[src/rtl/imem_loader_if.sv]
// Host-side fields, load control/status and instruction-memory write port of imem_loader.
interface imem_loader_if;
  logic        start;
  logic [15:0] base_addr;
  logic        in_valid;
  logic        in_ready;
  logic [3:0]  in_opcode;
  logic [3:0]  in_rd;
  logic [3:0]  in_rs;
  logic [3:0]  in_rt;
  logic [8:0]  in_imm;
  logic [2:0]  in_cond;
  logic        mem_enable;
  logic        mem_wr;
  logic [15:0] mem_addr;
  logic [15:0] mem_data;
  logic        busy;
  logic        done;
  logic        err;
  logic [15:0] count;

  modport master (
    output start, base_addr, in_valid, in_opcode, in_rd, in_rs, in_rt, in_imm, in_cond,
    input  in_ready, mem_enable, mem_wr, mem_addr, mem_data, busy, done, err, count
  );

  modport slave (
    input  start, base_addr, in_valid, in_opcode, in_rd, in_rs, in_rt, in_imm, in_cond,
    output in_ready, mem_enable, mem_wr, mem_addr, mem_data, busy, done, err, count
  );
endinterface

[src/rtl/imem_loader.sv]
// Packs assembled instruction fields into 16-bit ISA words and writes them to
// consecutive instruction-memory addresses until HLT, an illegal field or the word limit.
module imem_loader #(
  parameter int MAX_WORDS = 256
) (
  input  logic         clk,
  input  logic         rst_n,
  imem_loader_if.slave bus
);
  localparam logic [15:0] LP_MAX = 16'(MAX_WORDS);

  typedef enum logic [2:0] {
    S_IDLE,
    S_ACCEPT,
    S_WRITE,
    S_DONE,
    S_ERROR
  } state_t;

  state_t      r_state;
  state_t      w_next_state;
  logic [15:0] r_addr;
  logic [15:0] r_count;
  logic [15:0] r_word;
  logic        r_hlt;
  logic [15:0] w_word;
  logic        w_legal;
  logic        w_xfer;
  logic        w_start_ok;

  assign w_xfer     = bus.in_valid && (r_state == S_ACCEPT);
  assign w_start_ok = bus.start && ((r_state == S_IDLE) || (r_state == S_DONE) ||
                                    (r_state == S_ERROR));

  // Field packing and immediate range checks; fields a format does not use are ignored.
  always_comb begin
    w_word  = {bus.in_opcode, 12'h000};
    w_legal = 1'b1;
    case (bus.in_opcode)
      4'h0, 4'h1, 4'h2, 4'h3, 4'h7: begin
        w_word = {bus.in_opcode, bus.in_rd, bus.in_rs, bus.in_rt};
      end
      4'h4, 4'h5, 4'h6: begin
        w_word  = {bus.in_opcode, bus.in_rd, bus.in_rs, bus.in_imm[3:0]};
        w_legal = (bus.in_imm[8:4] == 5'b00000);
      end
      4'h8, 4'h9: begin
        w_word  = {bus.in_opcode, bus.in_rt, bus.in_rs, bus.in_imm[3:0]};
        w_legal = (bus.in_imm[8:3] == 6'h00) || (bus.in_imm[8:3] == 6'h3F);
      end
      4'hA, 4'hB: begin
        w_word  = {bus.in_opcode, bus.in_rd, bus.in_imm[7:0]};
        w_legal = !bus.in_imm[8];
      end
      4'hC: begin
        w_word = {bus.in_opcode, bus.in_cond, bus.in_imm};
      end
      4'hD: begin
        w_word = {bus.in_opcode, bus.in_cond, 1'b0, bus.in_rs, 4'b0000};
      end
      4'hE: begin
        w_word = {bus.in_opcode, bus.in_rd, 8'h00};
      end
      default: begin
        w_word = {bus.in_opcode, 12'h000};
      end
    endcase
  end

  always_comb begin
    w_next_state   = r_state;
    bus.in_ready   = 1'b0;
    bus.mem_enable = 1'b0;
    bus.mem_wr     = 1'b0;
    bus.mem_addr   = 16'h0000;
    bus.mem_data   = 16'h0000;
    bus.busy       = 1'b0;
    bus.done       = 1'b0;
    bus.err        = 1'b0;
    bus.count      = r_count;
    case (r_state)
      S_IDLE: begin
        if (bus.start) w_next_state = S_ACCEPT;
      end
      S_ACCEPT: begin
        bus.in_ready = 1'b1;
        bus.busy     = 1'b1;
        if (bus.in_valid) w_next_state = w_legal ? S_WRITE : S_ERROR;
      end
      S_WRITE: begin
        bus.mem_enable = 1'b1;
        bus.mem_wr     = 1'b1;
        bus.mem_addr   = r_addr;
        bus.mem_data   = r_word;
        bus.busy       = 1'b1;
        // HLT wins over the word limit: a halt in the last slot is a clean finish.
        if (r_hlt) begin
          w_next_state = S_DONE;
        end else if (r_count + 16'd1 == LP_MAX) begin
          w_next_state = S_ERROR;
        end else begin
          w_next_state = S_ACCEPT;
        end
      end
      S_DONE: begin
        bus.done = 1'b1;
        if (bus.start) w_next_state = S_ACCEPT;
      end
      S_ERROR: begin
        bus.err = 1'b1;
        if (bus.start) w_next_state = S_ACCEPT;
      end
      default: begin
        w_next_state = S_IDLE;
      end
    endcase
  end

  always_ff @(posedge clk) begin
    if (!rst_n) begin
      r_state <= S_IDLE;
      r_addr  <= 16'h0000;
      r_count <= 16'h0000;
      r_word  <= 16'h0000;
      r_hlt   <= 1'b0;
    end else begin
      r_state <= w_next_state;
      if (w_start_ok) begin
        r_addr  <= bus.base_addr & 16'hFFFE;
        r_count <= 16'h0000;
      end
      if (w_xfer && w_legal) begin
        r_word <= w_word;
        r_hlt  <= (bus.in_opcode == 4'hF);
      end
      if (r_state == S_WRITE) begin
        r_addr  <= r_addr + 16'd2;
        r_count <= r_count + 16'd1;
      end
    end
  end
endmodule
[src/flat_wrapper.sv]
// flat-port wrapper written by rule: the top's interface ports become plain ports
module imem_loader_flat 
#(
  parameter int MAX_WORDS = 256
)
  (clk, rst_n, bus_start, bus_base_addr, bus_in_valid, bus_in_opcode, bus_in_rd, bus_in_rs, bus_in_rt, bus_in_imm, bus_in_cond, bus_in_ready, bus_mem_enable, bus_mem_wr, bus_mem_addr, bus_mem_data, bus_busy, bus_done, bus_err, bus_count);
  imem_loader_if bus_i ();
  input  logic clk;
  input  logic rst_n;
  input wire logic [$bits(bus_i.start)-1:0] bus_start;
  input wire logic [$bits(bus_i.base_addr)-1:0] bus_base_addr;
  input wire logic [$bits(bus_i.in_valid)-1:0] bus_in_valid;
  input wire logic [$bits(bus_i.in_opcode)-1:0] bus_in_opcode;
  input wire logic [$bits(bus_i.in_rd)-1:0] bus_in_rd;
  input wire logic [$bits(bus_i.in_rs)-1:0] bus_in_rs;
  input wire logic [$bits(bus_i.in_rt)-1:0] bus_in_rt;
  input wire logic [$bits(bus_i.in_imm)-1:0] bus_in_imm;
  input wire logic [$bits(bus_i.in_cond)-1:0] bus_in_cond;
  output wire logic [$bits(bus_i.in_ready)-1:0] bus_in_ready;
  output wire logic [$bits(bus_i.mem_enable)-1:0] bus_mem_enable;
  output wire logic [$bits(bus_i.mem_wr)-1:0] bus_mem_wr;
  output wire logic [$bits(bus_i.mem_addr)-1:0] bus_mem_addr;
  output wire logic [$bits(bus_i.mem_data)-1:0] bus_mem_data;
  output wire logic [$bits(bus_i.busy)-1:0] bus_busy;
  output wire logic [$bits(bus_i.done)-1:0] bus_done;
  output wire logic [$bits(bus_i.err)-1:0] bus_err;
  output wire logic [$bits(bus_i.count)-1:0] bus_count;
  assign bus_i.start = bus_start;
  assign bus_i.base_addr = bus_base_addr;
  assign bus_i.in_valid = bus_in_valid;
  assign bus_i.in_opcode = bus_in_opcode;
  assign bus_i.in_rd = bus_in_rd;
  assign bus_i.in_rs = bus_in_rs;
  assign bus_i.in_rt = bus_in_rt;
  assign bus_i.in_imm = bus_in_imm;
  assign bus_i.in_cond = bus_in_cond;
  assign bus_in_ready = bus_i.in_ready;
  assign bus_mem_enable = bus_i.mem_enable;
  assign bus_mem_wr = bus_i.mem_wr;
  assign bus_mem_addr = bus_i.mem_addr;
  assign bus_mem_data = bus_i.mem_data;
  assign bus_busy = bus_i.busy;
  assign bus_done = bus_i.done;
  assign bus_err = bus_i.err;
  assign bus_count = bus_i.count;
  imem_loader #(.MAX_WORDS(MAX_WORDS)) u_core (.clk(clk), .rst_n(rst_n), .bus(bus_i));
endmodule
[config.mk]
export PLATFORM = asap7
export DESIGN_NAME = imem_loader_flat
export DESIGN_NICKNAME = d
export VERILOG_FILES = /design/src/rtl/imem_loader_if.sv /design/src/rtl/imem_loader.sv /design/src/flat_wrapper.sv
export SDC_FILE = /design/constraint.sdc
export NUM_CORES = 1
export LEC_CHECK = 0
export ABC_CLOCK_PERIOD_IN_PS = 240
export BUFFER_PORTS_ARGS = -buffer_cell BUFx2_ASAP7_75t_R
export CAP_MARGIN = 10
export CORE_UTILIZATION = 54
export CORNER = BC
export CTS_CLUSTER_SIZE = 16
export DETAILED_ROUTE_END_ITERATION = 12
export PLACE_DENSITY = 0.83
export SLEW_MARGIN = 20
export SYNTH_ARGS = -nofsm -noshare
export SYNTH_HDL_FRONTEND = slang
export SYNTH_SLANG_ARGS = --single-unit
[constraint.sdc]
# times in ps, capacitances in fF
create_clock -name clk -period 240 [get_ports clk]
set_input_delay 36 -clock clk [delete_from_list [all_inputs] [get_ports clk]]
set_output_delay 36 -clock clk [all_outputs]
set_load 1 [all_outputs]
# Yosys cells after proc, flatten, opt, wreduce, memory -nomap -nowiden
# Index checks and enable logic that the tools add are counted.
# classes
add_sub_neg,2
multipliers,0
div,0
magnitude_cmp,0
n_eq_ne,23
n_shift,0
muxes,19
bitwise,0
reduce_logical,19
# ops
operator,n
two-way mux 16 bit,6
case mux 12 bit (7 select lines),1
"equality test 4 bit, second input constant",8
"adder 16 x 1 -> 16 bit, second input constant",1
"adder 16 x 2 -> 16 bit, second input constant",1
"equality test 16 x 9 -> 1 bit, second input constant",1
"equality test 4 x 3 -> 1 bit, second input constant",4
two-way mux 3 bit,5
case mux 3 bit (3 select lines),1
"equality test 4 x 2 -> 1 bit, second input constant",2
"equality test 3 x 2 -> 1 bit, second input constant",2
"equality test 6 bit, second input constant",1
zero test 6 bit,1
OR reduction 2 bit,3
OR reduction 3 bit,2
zero test 5 bit,1
two-way mux 1 bit,5
OR reduction 5 bit,1
"equality test 4 x 1 -> 1 bit, second input constant",1
zero test 4 bit,1
"equality test 3 x 1 -> 1 bit, second input constant",1
"equality test 3 bit, second input constant",1
logical AND 1 bit,3
zero test 3 bit,1
other kinds (7),9
# totals
ff_bits,52
latch_bits,0
ramBits,0
romBits,0
out_inout_bits,54
elab_cells,68
memories,0

# Logic depth before layout (Yosys ltp)
# Gate-level depths: netlist of the first run.
# logic_depth
depth_word,6
ltp_mapped,8

# Worst setup path before layout of the first run
# OpenSTA, ideal clock, no wires.
# synth_timing
path_kind,reg2out
from,reg u_core.r_state[0]
to,out bus_busy
t_arrival_ps,189.2
path_slack_ps,14.8
path_stages_with_launch,7
n_path_buf,3
cell_sequence,DFFHQNx1 > INVx1 > OR3x1 > BUFx2 > BUFx2 > BUFx2 > NAND2x1
# synth_via
elab_chain_len,3
elab_cells_between_ends,4
# synth_rtl
item,line,source
from (decl),imem_loader.sv:20,state_t r_state;
from (signal assigned),imem_loader.sv:127,r_state <= w_next_state;
equality test 3 x 2 -> 1 bit or equality test 3 x 1 -> 1 bit (tied branches),imem_loader.sv:81,case (r_state)
OR reduction 2 bit (no line) (*),n/a,
two-way mux 1 bit (*),imem_loader.sv:81,
to (decl),flat_wrapper.sv:24,output wire logic [$bits(bus_i.busy)-1:0] bus_busy;
# Mark *: on every way between the ends. The rest lies on a longest branch, timed or not.

# Worst setup path in the final report of the first run
# layout_timing
from,reg u_core.r_state[0]
to,out bus_mem_addr[11]
# layout_via
elab_chain_len,2
# layout_rtl
item,line,source
equality test 3 x 2 -> 1 bit,imem_loader.sv:81,
two-way mux 16 bit,imem_loader.sv:81,
to (decl),flat_wrapper.sv:22,output wire logic [$bits(bus_i.mem_addr)-1:0] bus_mem_addr;
# Every way passes these cells.

==> results_dict.tcl, run 1 <==
set metrics [dict create \
    post_drt_via_cell_ratio 7.04 \
    row_count 34 \
    wl_um 1040 \
    final_hpwl_dp_um 791 \
    synth.yosys.warnings 1 \
    fillerInstances 492 \
    postSynth.topFlopCell "DFFHQNx1" \
    irDropWorstVdd_mv 4.64 \
    cp_max_fo 16 \
    clkSinkCount 51 \
    synth_area_leader_cell "DFFHQNx1" \
    dp_worst_setup_slack_ps 12.7 \
    start_kind "register" \
    critPathArrivalTime_ps 198 \
    cell_internal_power_w 0.000546 \
    mappedNetlistArea_um2 46.7 \
    ys_seq_elements 51 \
    cts.root.buffer_cell "BUFx2" \
    min_period_ps 234 \
    design.core.area_um2 84.8 \
    tightestPinTransition_ps 73.7 \
    detail_route.drc_violations 0 \
    antenna_violation_net_count_after_detailed_routing 0 \
    holdCritPathClass "in -> reg" \
    cts.reportedPaths.clkPinSlew_ps 36 \
    antenna_cells 0 \
    p_total_w 0.000831 \
    slew_viol_final 0 \
    placed_cells_incl_taps 563 \
    slew_headroom_pct 77.0 \
    drive_above_1_share_pct 44.8 \
    outcome "completed" \
    finish.cell_count_without_fillers 575 \
    synthDominantCellAreaShare_pct 31.9 \
    synth_nets 451 \
    port_buffers 99 \
    cts.path.max_buffers 2 \
    switching_power_w 0.000286 \
    postSynthCellCount 403 \
    routabilityCongestion 0.550 \
    power.share.clock_pct 17.5 \
    final-hold-violation-count 0 \
    fmax_ghz 4.28 \
    die_ar_um2 128 \
    p_leak_nw 36.2 \
    share_seq_of_total_power_pct 46.2 \
    die_height_um 11.3 \
    drv_cap 0 \
    most_area_consuming_cells_after_synthesis "DFFHQNx1 32%, OA211x2 7.5%, OA21x2 5.7%, AND2x2 5.6%, NOR2x1 5.4%" \
    clock-skew-final_ps 5.66 \
    synth_sequential_area_ratio_pct 31.9 \
    detail_route.iter0.violations 125 \
    power.density_cell_area_nw_per_um2 14600 \
    cp-end-kind "output pin" \
    post_synth_num_cell_types 31 \
    routed_length_per_instance_um 1.82 \
    initial_utilization_pct 55.1 \
    number_of_h_tree_levels 2 \
    setup_ws_ps 6.24 \
    timing.final.crit_share_pct 97.4 \
    cts_inserted_buffers 5 \
    boundaryPins 102 \
    critical_path_required_ps 204 \
    routed-via-count 4049 \
    dr.pass1.iters 4 \
    grt_util_all_layers_pct 9.84 \
    setup_viol 0 \
    grt_first_pass_wirelength_um 1650 \
    die_width_um 11.3 \
    worst-r2r-setup-slack_ps 20 \
    insertion_delay_ps 44 \
    syn_to_final_growth_pct 21.6 \
    asyncSetResetFlopFracSynth_pct 0 \
    power_frac_comb_pct 36.3 \
    via_count_of_the_first_global_routing_pass 3832 \
    final_nets 554 \
    critPathKind "reg -> out" \
    syn-mean-instance-area_um2 0.116 \
    grt_remaining_overflow 0 \
    grt_start_max_net_pins 32 \
    cts_tree "done" \
    switching_share_pct 34.4 \
]
-- worst max-delay path, cell delays in order (launching register included) --
cell	delay [ps]
DFFHQNx1	45
INVx1	13
OR3x1	29
INVx1	17
BUFx6f	20
AND2x2	17
BUFx2	13
-- synthesized netlist by cell type (all sizes together), types with 3 or more instances --
cell type and number:
OAI21 9, AOI21 11, AND4 11, INV 55, AO32 12, AND3 10
OR5 3, XNOR2 3, AND2 30, AO221 8, BUF 25, OR2 5
NAND2 24, OA21 26, NOR2 29, OR3 17, OR4 10, OA211 30
AO21 26, DFFHQN 51
-- worst paths after layout --
check | from | endpoint | cells past startpoint
max | u_core.r_state[0]$_SDFFE_PN0P_ | bus_mem_addr[11] | 6
min | bus_base_addr[2] | u_core.r_addr[2]$_SDFFE_PN0P_ | 3
max reg2reg | u_core.r_addr[4]$_SDFFE_PN0P_ | u_core.r_addr[11]$_SDFFE_PN0P_ | 6
min reg2reg | u_core.r_word[2]$_SDFFE_PN0P_ | u_core.r_word[2]$_SDFFE_PN0P_ | 2
-- power by group through the flow --
| stage | combinational [W] | clock [W] | sequential, W |
|---|---|---|---|
| 5_1_grt | 0.000314 | 0.000152 | 0.000386 |
| 4_1_cts | 0.000296 | 0.000146 | 0.000384 |
| 6_report | 0.000302 | 0.000145 | 0.000384 |
| 3_3_place_gp | 0.000286 | 0 | 0.000397 |
| 2_1_floorplan | 0.000222 | 0 | 0.000400 |
| 3_5_place_dp | 0.000290 | 0 | 0.000398 |
-- logic make-up after synthesis --
kind of cell | share of synthesized area (%)
xor gates and xnor gates | 1.37
AOI/OAI and AO/OA | 30.3
DFF | 31.9
other | 0.0937
buffers and inverters | 9.28
and+or+nand+nor | 27.1
-- per-stage QoR --
step                      util, %  hold slack (ps)  area, um2  TNS (ps)
after CTS                    66.6             14.7       56.5         0
after floorplan                 -             47.1       46.7         0
after detailed placement     65.7             49.5       55.7         0
after global routing         67.0             13.7       56.8     -7.84
after global placement       65.7             48.2       55.7         0
final                        67.0             14.3       56.8         0
-- flip-flops by register name, indices dropped and copies added, names as in the netlist --
name and count:
u_core.r_hlt 1, u_core.r_word 16, u_core.bus.count 16, u_core.r_state 3
u_core.r_addr 15
-- what timing repair did --
| action | CTS | global route |
|---|---|---|
| pin swaps | 0 | 1 |
| resized for setup | 4 | 2 |
| setup buffers | 1 | 2 |
| hold buffers | 0 | 0 |
| endpoints found under the setup margin | 16 | 16 |
| cloned | 0 | 1 |
-- metal layers --
metal | part of all wire (%) | vias up | wire length, um | track usage (%)
M6 | 0 | 0 | 0 | 0
M2 | 34 | 2093 | 356 | 21.0
M7 | 0 | - | 0 | 0
M4 | 12 | 66 | 130 | 3.81
M3 | 48 | 274 | 501 | 19.9
M1 | - | 1616 | - | -
M5 | 5.3 | 0 | 55 | 3.32
-- cells in the final DEF (no fill, tap or decap), types with 24 or more instances in the layout --
| cell | count |
|---|---|
| OA21x2 | 26 |
| NOR2x1 | 29 |
| INVx1 | 54 |
| AND2x2 | 30 |
| OA211x2 | 30 |
| DFFHQNx1 | 50 |
| AO21x1 | 25 |
| NAND2x1 | 24 |
| BUFx2 | 105 |
-- final cells by class --
| cell class | instances | area (um2) | share of cell area, % |
|---|---|---|---|
| Tie cell | 1 | 0.0437 | 0.0771 |
| Tap cell | 68 | 1.98 | 3.49 |
| Multi-Input combinational cell | 271 | 27.4 | 48.3 |
| Inverter | 55 | 2.42 | 4.26 |
| Timing Repair Buffer | 121 | 9.40 | 16.6 |
| Clock inverter | 2 | 0.146 | 0.257 |
| Sequential cell | 51 | 14.9 | 26.2 |
| Clock buffer | 6 | 0.437 | 0.771 |
Power figures use the tool's default switching activity.
==> run 2: changes to the inputs <==
--- a/config.mk
+++ b/config.mk
@@ -5,14 +5,15 @@
 export SDC_FILE = /design/constraint.sdc
 export NUM_CORES = 1
 export LEC_CHECK = 0
-export ABC_CLOCK_PERIOD_IN_PS = 240
+export ABC_CLOCK_PERIOD_IN_PS = 210
 export BUFFER_PORTS_ARGS = -buffer_cell BUFx2_ASAP7_75t_R
 export CAP_MARGIN = 10
-export CORE_UTILIZATION = 54
+export CORE_UTILIZATION = 49
 export CORNER = BC
 export CTS_CLUSTER_SIZE = 16
 export DETAILED_ROUTE_END_ITERATION = 12
-export PLACE_DENSITY = 0.83
+export HOLD_SLACK_MARGIN = 8.0
+export PLACE_DENSITY = 0.81
 export SLEW_MARGIN = 20
 export SYNTH_ARGS = -nofsm -noshare
 export SYNTH_HDL_FRONTEND = slang
==> constraint.sdc (replaced) <==
# times in ps, capacitances in fF
create_clock -name clk -period 210 [get_ports clk]
set_input_delay 31.5 -clock clk [delete_from_list [all_inputs] [get_ports clk]]
set_output_delay 31.5 -clock clk [all_outputs]
set_load 1 [all_outputs]
==> run 2 against run 1 <==
Against the previous run:
- sequential share of layout area down 2.4 points
- the flow now finishes with violations (setup timing)
- critical path depth unchanged
- core utilization up 1.1 points
==> results_dict.tcl, run 2 (synthesis results as in run 1) <==
set metrics [dict create \
    antenna_violation_net_count_after_detailed_routing 0 \
    antenna_cells 0 \
    globalRoute.busiestLayer "M2" \
    critPathKind "reg -> out" \
    placed_cells_incl_taps 596 \
    die_height_um 11.8 \
    timing.final.crit_share_pct 103 \
    cpMaxStageDelayCell "DFFHQNx1" \
    critPathArrivalTime_ps 184 \
    detail_route.drc_violations 0 \
    via_count_of_the_first_global_routing_pass 4097 \
    routed_length_per_instance_um 1.85 \
    slew_viol_final 0 \
    grt_setup_unrepaired "yes" \
    insertion_delay_ps 44 \
    grt_first_pass_wirelength_um 1820 \
    fillerInstances 490 \
    final-hold-violation-count 0 \
    post_cts_hold_buffer_count 0 \
    min_period_ps 215 \
    die_width_um 11.8 \
    row_count 35 \
    outcome "complete, but fails checks" \
    grt_start_max_net_pins 36 \
    port_buffers 99 \
    design.core.area_um2 91.9 \
    cp-end-kind "output pin" \
    violations_in_the_final_reports "setup timing" \
    die_ar_um2 138 \
    mostFrequentLayoutCell "BUFx2" \
    detailed_place.area_um2 58.7 \
    tightestPinTransition_ps 90.8 \
    start_kind "register" \
    initial_utilization_pct 50.8 \
    grt_util_all_layers_pct 9.96 \
    number_of_h_tree_levels 2 \
    grt_remaining_overflow 0 \
    finish.instance_area_um2 62.5 \
    critical-path-top-delay-family "buffers and inverters" \
    holdCritPathClass "in -> reg" \
    worst-r2r-setup-slack_ps 5 \
    cp_max_fo 8 \
    grtUsagem4_pct 2.98 \
    cts_tree "done" \
    setup_ws_ps -5.35 \
    cts.reportedPaths.clkPinSlew_ps 35 \
    setup_viol 23 \
    slew_headroom_pct 71.6 \
    cts.path.max_buffers 2 \
    layout.cells.most_common_list "90 x BUFx2, 58 x BUFx3, 52 x INVx1, 49 x DFFHQNx1, 30 x OA211x2" \
    boundaryPins 102 \
    drive_above_1_share_pct 49.6 \
    critical_path_required_ps 179 \
    fmax_ghz 4.64 \
    finish.cell_count_without_fillers 616 \
    clock-skew-final_ps 4.24 \
    wl_um 1140 \
    final_hpwl_dp_um 850 \
    m3_usage_pct 20.8 \
    cts_inserted_buffers 5 \
    dr.pass1.iters 4 \
    clkSinkCount 51 \
    gr-usage-m2_pct 21.2 \
    post_drt_via_cell_ratio 6.95 \
    slowest_delay_ps 44 \
    p_leak_nw 44.1 \
    routed-via-count 4283 \
    crit_path_cell_trace "INVx1 -> OR3x2 -> BUFx3 -> BUFx6f -> NOR2x1 -> BUFx2" \
    worst-path-buf-inv 4 \
    drv_cap 0 \
    detail_route.iter0.violations 84 \
    power.density_cell_area_nw_per_um2 17600 \
    cts.root.buffer_cell "BUFx2" \
    routabilityCongestion 0.562 \
    irDropWorstVdd_mv 6.77 \
    final_nets 593 \
    finalSetupTns_ps -64.4 \
    syn_to_final_growth_pct 34.0 \
]
==> run 2: cell types whose count changed in the layout (fill, tap and decap cells not counted), sizes merged <==
cell | previous run | this run
INV | 57 | 55
BUF | 127 | 168
==> run 2: per-layer routing <==
metal | wire (um) | vias up
M7 | 0 | -
M1 | - | 1694
M3 | 561 | 301
M5 | 60 | 0
M2 | 390 | 2220
M4 | 125 | 68
M6 | 0 | 0
==> run 2: what timing repair did <==
item / CTS / global route
gates cloned: 2 / 0
setup endpoints to repair: 33 / 33
gates resized for setup: 32 / 15
setup buffers: 10 / 1
hold endpoints to repair: 0 / 0
pin swaps: 1 / 5
==> run 2: path summary, 6_finish.rpt <==
kind,start,to,cells after the start
max reg2reg,u_core.r_state[2]$_SDFFE_PN0P_,u_core.r_addr[11]$_SDFFE_PN0P_,8
min,bus_base_addr[5],u_core.r_addr[5]$_SDFFE_PN0P_,3
max,u_core.r_state[2]$_SDFFE_PN0P_,bus_mem_addr[14],6
min reg2reg,u_core.bus.count[4]$_SDFFE_PN0P_,u_core.bus.count[4]$_SDFFE_PN0P_,2
==> run 2: where the power goes <==
group / switching [W] / total, W / internal (W)
clock: 0.000120 / 0.000255 / 0.000135
combinational: 0.000201 / 0.000408 / 0.000207
sequential: 0.0000226 / 0.000437 / 0.000414
==> run 2: layout make-up <==
class | count | area [um2] | area share [%]
multi-input combinational | 271 | 28.1 | 44.9
sequential | 51 | 14.9 | 23.8
timing repair buffer | 160 | 13.9 | 22.2
inverter | 55 | 2.46 | 3.94
tap | 70 | 2.04 | 3.26
clock buffer | 8 | 1.11 | 1.77
tie | 1 | 0.0437 | 0.0699
==> run 2: worst register-to-register path: cells and delay by family (launching register included) <==
family	cells	stage delay [ps]
and+or+nand+nor	3	85
buffers and inverters	3	46
DFF	1	44
AOI/OAI and AO/OA	2	23
==> run 2: through the flow <==
step                hold WS (ps)  power, W  utilization, %  setup slack (ps)
CTS                         11.2   0.00110            67.3             -4.59
global route                10.2   0.00113            68.1             -10.6
detailed placement          49.7  0.000815            63.9             -6.61
finish                      12.0   0.00110            68.1             -5.35
floorplan                   42.6  0.000713               -             -8.33
global placement            48.7  0.000811            63.9             -5.71
==> run 3: changes to the inputs <==
==> constraint.sdc (replaced) <==
# times in ps, capacitances in fF
create_clock -name clk -period 210 [get_ports clk]
set_input_delay 31.5 -clock clk [delete_from_list [all_inputs] [get_ports clk]]
set_output_delay 31.5 -clock clk [all_outputs]
set_load 2 [all_outputs]
==> run 3 against run 2 <==
Against the previous run:
- the flow still finishes with violations (setup timing)
- first-iteration DRC count up 9.5%
- largest cell class unchanged
- critical endpoint is now bus_mem_data[7]
- sequential power about the same
- fmax down 3.0%
- global-route usage up 0.43 points
- largest power group is now combinational cells
- worst hold slack worse by 0.91 ps
- via count about the same
- critical path type unchanged
- wire length up 3.1%
- core utilization up 2.7 points
- total power up 3.0%
==> results_dict.tcl, run 3 (synthesis results as in run 1) <==
set metrics [dict create \
    outcome "complete, but fails checks" \
    violations_in_the_final_reports "setup timing" \
    detail_route.iter0.violations 92 \
    p_leak_nw 47.6 \
    post_drt_via_cell_ratio 6.86 \
    irDropWorstVdd_mv 6.82 \
    critical_path_required_ps 179 \
    critPathArrivalTime_ps 191 \
    power.density_cell_area_nw_per_um2 17400 \
    fin_hold_ws_ps 11.1 \
    slew_viol_final 0 \
    layout.cells.most_common_list "76 x BUFx3, 73 x BUFx2, 51 x INVx1, 49 x DFFHQNx1, 30 x OA211x2" \
    post_cts_hold_buffer_count 0 \
    cts.root.buffer_cell "BUFx2" \
    tightestPinTransition_ps 65.3 \
    final_nets 602 \
    number_of_h_tree_levels 2 \
    detail_route.drc_violations 0 \
    die_width_um 11.8 \
    port_buffers 99 \
    grt_first_pass_wirelength_um 1890 \
    grt_start_max_net_pins 29 \
    timing.final.crit_share_pct 106 \
    drv_cap 0 \
    crit_path_cell_trace "INVx2 -> OR3x2 -> INVx3 -> BUFx6f -> AND2x2 -> BUFx3" \
    critPathKind "reg -> out" \
    wl_um 1170 \
    postLayoutCoreUtil_pct 70.8 \
    min_period_ps 222 \
    cts_inserted_buffers 5 \
    die_ar_um2 138 \
    cts.path.max_buffers 2 \
    cp-end-kind "output pin" \
    setup_ws_ps -12.0 \
    clock-skew-final_ps 5.11 \
    critical-path-top-delay-family "buffers and inverters" \
    fillerInstances 469 \
    antenna_violation_net_count_after_detailed_routing 0 \
    grt_setup_unrepaired "yes" \
    cpMaxStageDelayCell "DFFHQNx1" \
    drive_above_1_share_pct 53.3 \
    grt_util_all_layers_pct 10.4 \
    antenna_cells 0 \
    worst-r2r-setup-slack_ps 4 \
    cp_max_fo 7 \
    dr.pass1.iters 4 \
    boundaryPins 102 \
    via_count_of_the_first_global_routing_pass 4201 \
    design.core.area_um2 91.9 \
    routed_length_per_instance_um 1.88 \
    start_kind "register" \
    cts.reportedPaths.clkPinSlew_ps 37 \
    initial_utilization_pct 50.8 \
    cts_tree "done" \
    final-hold-violation-count 0 \
    insertion_delay_ps 44 \
    slew_headroom_pct 79.6 \
    setup_viol 32 \
    clkSinkCount 51 \
    slowest_delay_ps 48 \
    routed-via-count 4286 \
    mostFrequentLayoutCell "BUFx3" \
    grt_remaining_overflow 0 \
    die_height_um 11.8 \
    syn_to_final_growth_pct 39.4 \
    routabilityCongestion 0.557 \
    fmax_ghz 4.50 \
    holdCritPathClass "in -> reg" \
    row_count 35 \
    final_hpwl_dp_um 869 \
    worst-path-buf-inv 4 \
]
[run 3: changes by cell type in the layout (fill, tap and decap cells not counted), moves of 2 or more]
| cell | delta |
|---|---|
| BUFx3 | +18 |
| BUFx2 | -17 |
| NOR2x1 | -14 |
| NOR2x2 | +14 |
| BUFx6f | +4 |
| BUFx12f | +3 |
| BUFx4f | +2 |
[run 3: where the power goes]
group	switching, W	internal, W	leakage, nW
clock network	0.000124	0.000105	0.766
logic	0.000222	0.000241	38.3
registers	0.0000252	0.000414	8.44
[run 3: final timing paths]
| path | from | endpoint | depth (start not counted) |
|---|---|---|---|
| setup / recovery | u_core.r_state[0]$_SDFFE_PN0P_ | bus_mem_data[7] | 6 |
| hold / removal | bus_base_addr[2] | u_core.r_addr[2]$_SDFFE_PN0P_ | 3 |
| setup reg to reg | u_core.r_state[0]$_SDFFE_PN0P_ | u_core.r_addr[10]$_SDFFE_PN0P_ | 8 |
| hold reg to reg | u_core.bus.count[4]$_SDFFE_PN0P_ | u_core.bus.count[4]$_SDFFE_PN0P_ | 2 |
[run 3: area by class of cell]
type                            instances  area, um2  share of cell area (%)
Multi-Input combinational cell        271       28.9                    44.4
Timing Repair Buffer                  169       15.7                    24.2
Sequential cell                        51       14.9                    22.9
Inverter                               55       2.48                    3.81
Tap cell                               70       2.04                    3.14
Clock buffer                            7      0.875                    1.34
Clock inverter                          1     0.0729                   0.112
Tie cell                                1     0.0437                  0.0672
[run 3: metrics by stage]
step,TNS (ps),worst slack [ps],instances,power [W],cell area (um2)
4_1_cts,-263,-11.5,622,0.00111,63.7
2_1_floorplan,-23.8,-8.33,403,0.000719,46.8
3_5_place_dp,-65.4,-5.74,596,0.000818,58.6
6_report,-305,-12.0,625,0.00113,65.1
3_3_place_gp,-46.2,-4.42,596,0.000814,58.6
5_1_grt,-521,-18.7,625,0.00116,65.1
[run 3: routing by layer]
metal  global-route usage (%)  vias up  wire length, um
M2                       21.2     2255              395
M4                       3.01       69              113
M7                          0        -                0
M3                       22.4      250              601
M5                       3.78        0               63
M1                          -     1712                -
M6                          0        0                0
[run 3: worst reg2reg max path, delay by kind of cell, from the launching register on]
kind | cells | stage delay (ps)
buffers and inverters | 4 | 54
flip-flops | 1 | 48
AND/OR/NAND/NOR | 2 | 67
AO/OA/AOI/OAI | 2 | 37
[run 3: repair_timing]
action	in CTS	in global routing
cloned	3	0
setup buffers	15	3
gates resized for setup	85	20
setup endpoints to repair	33	37
pin swaps	1	7
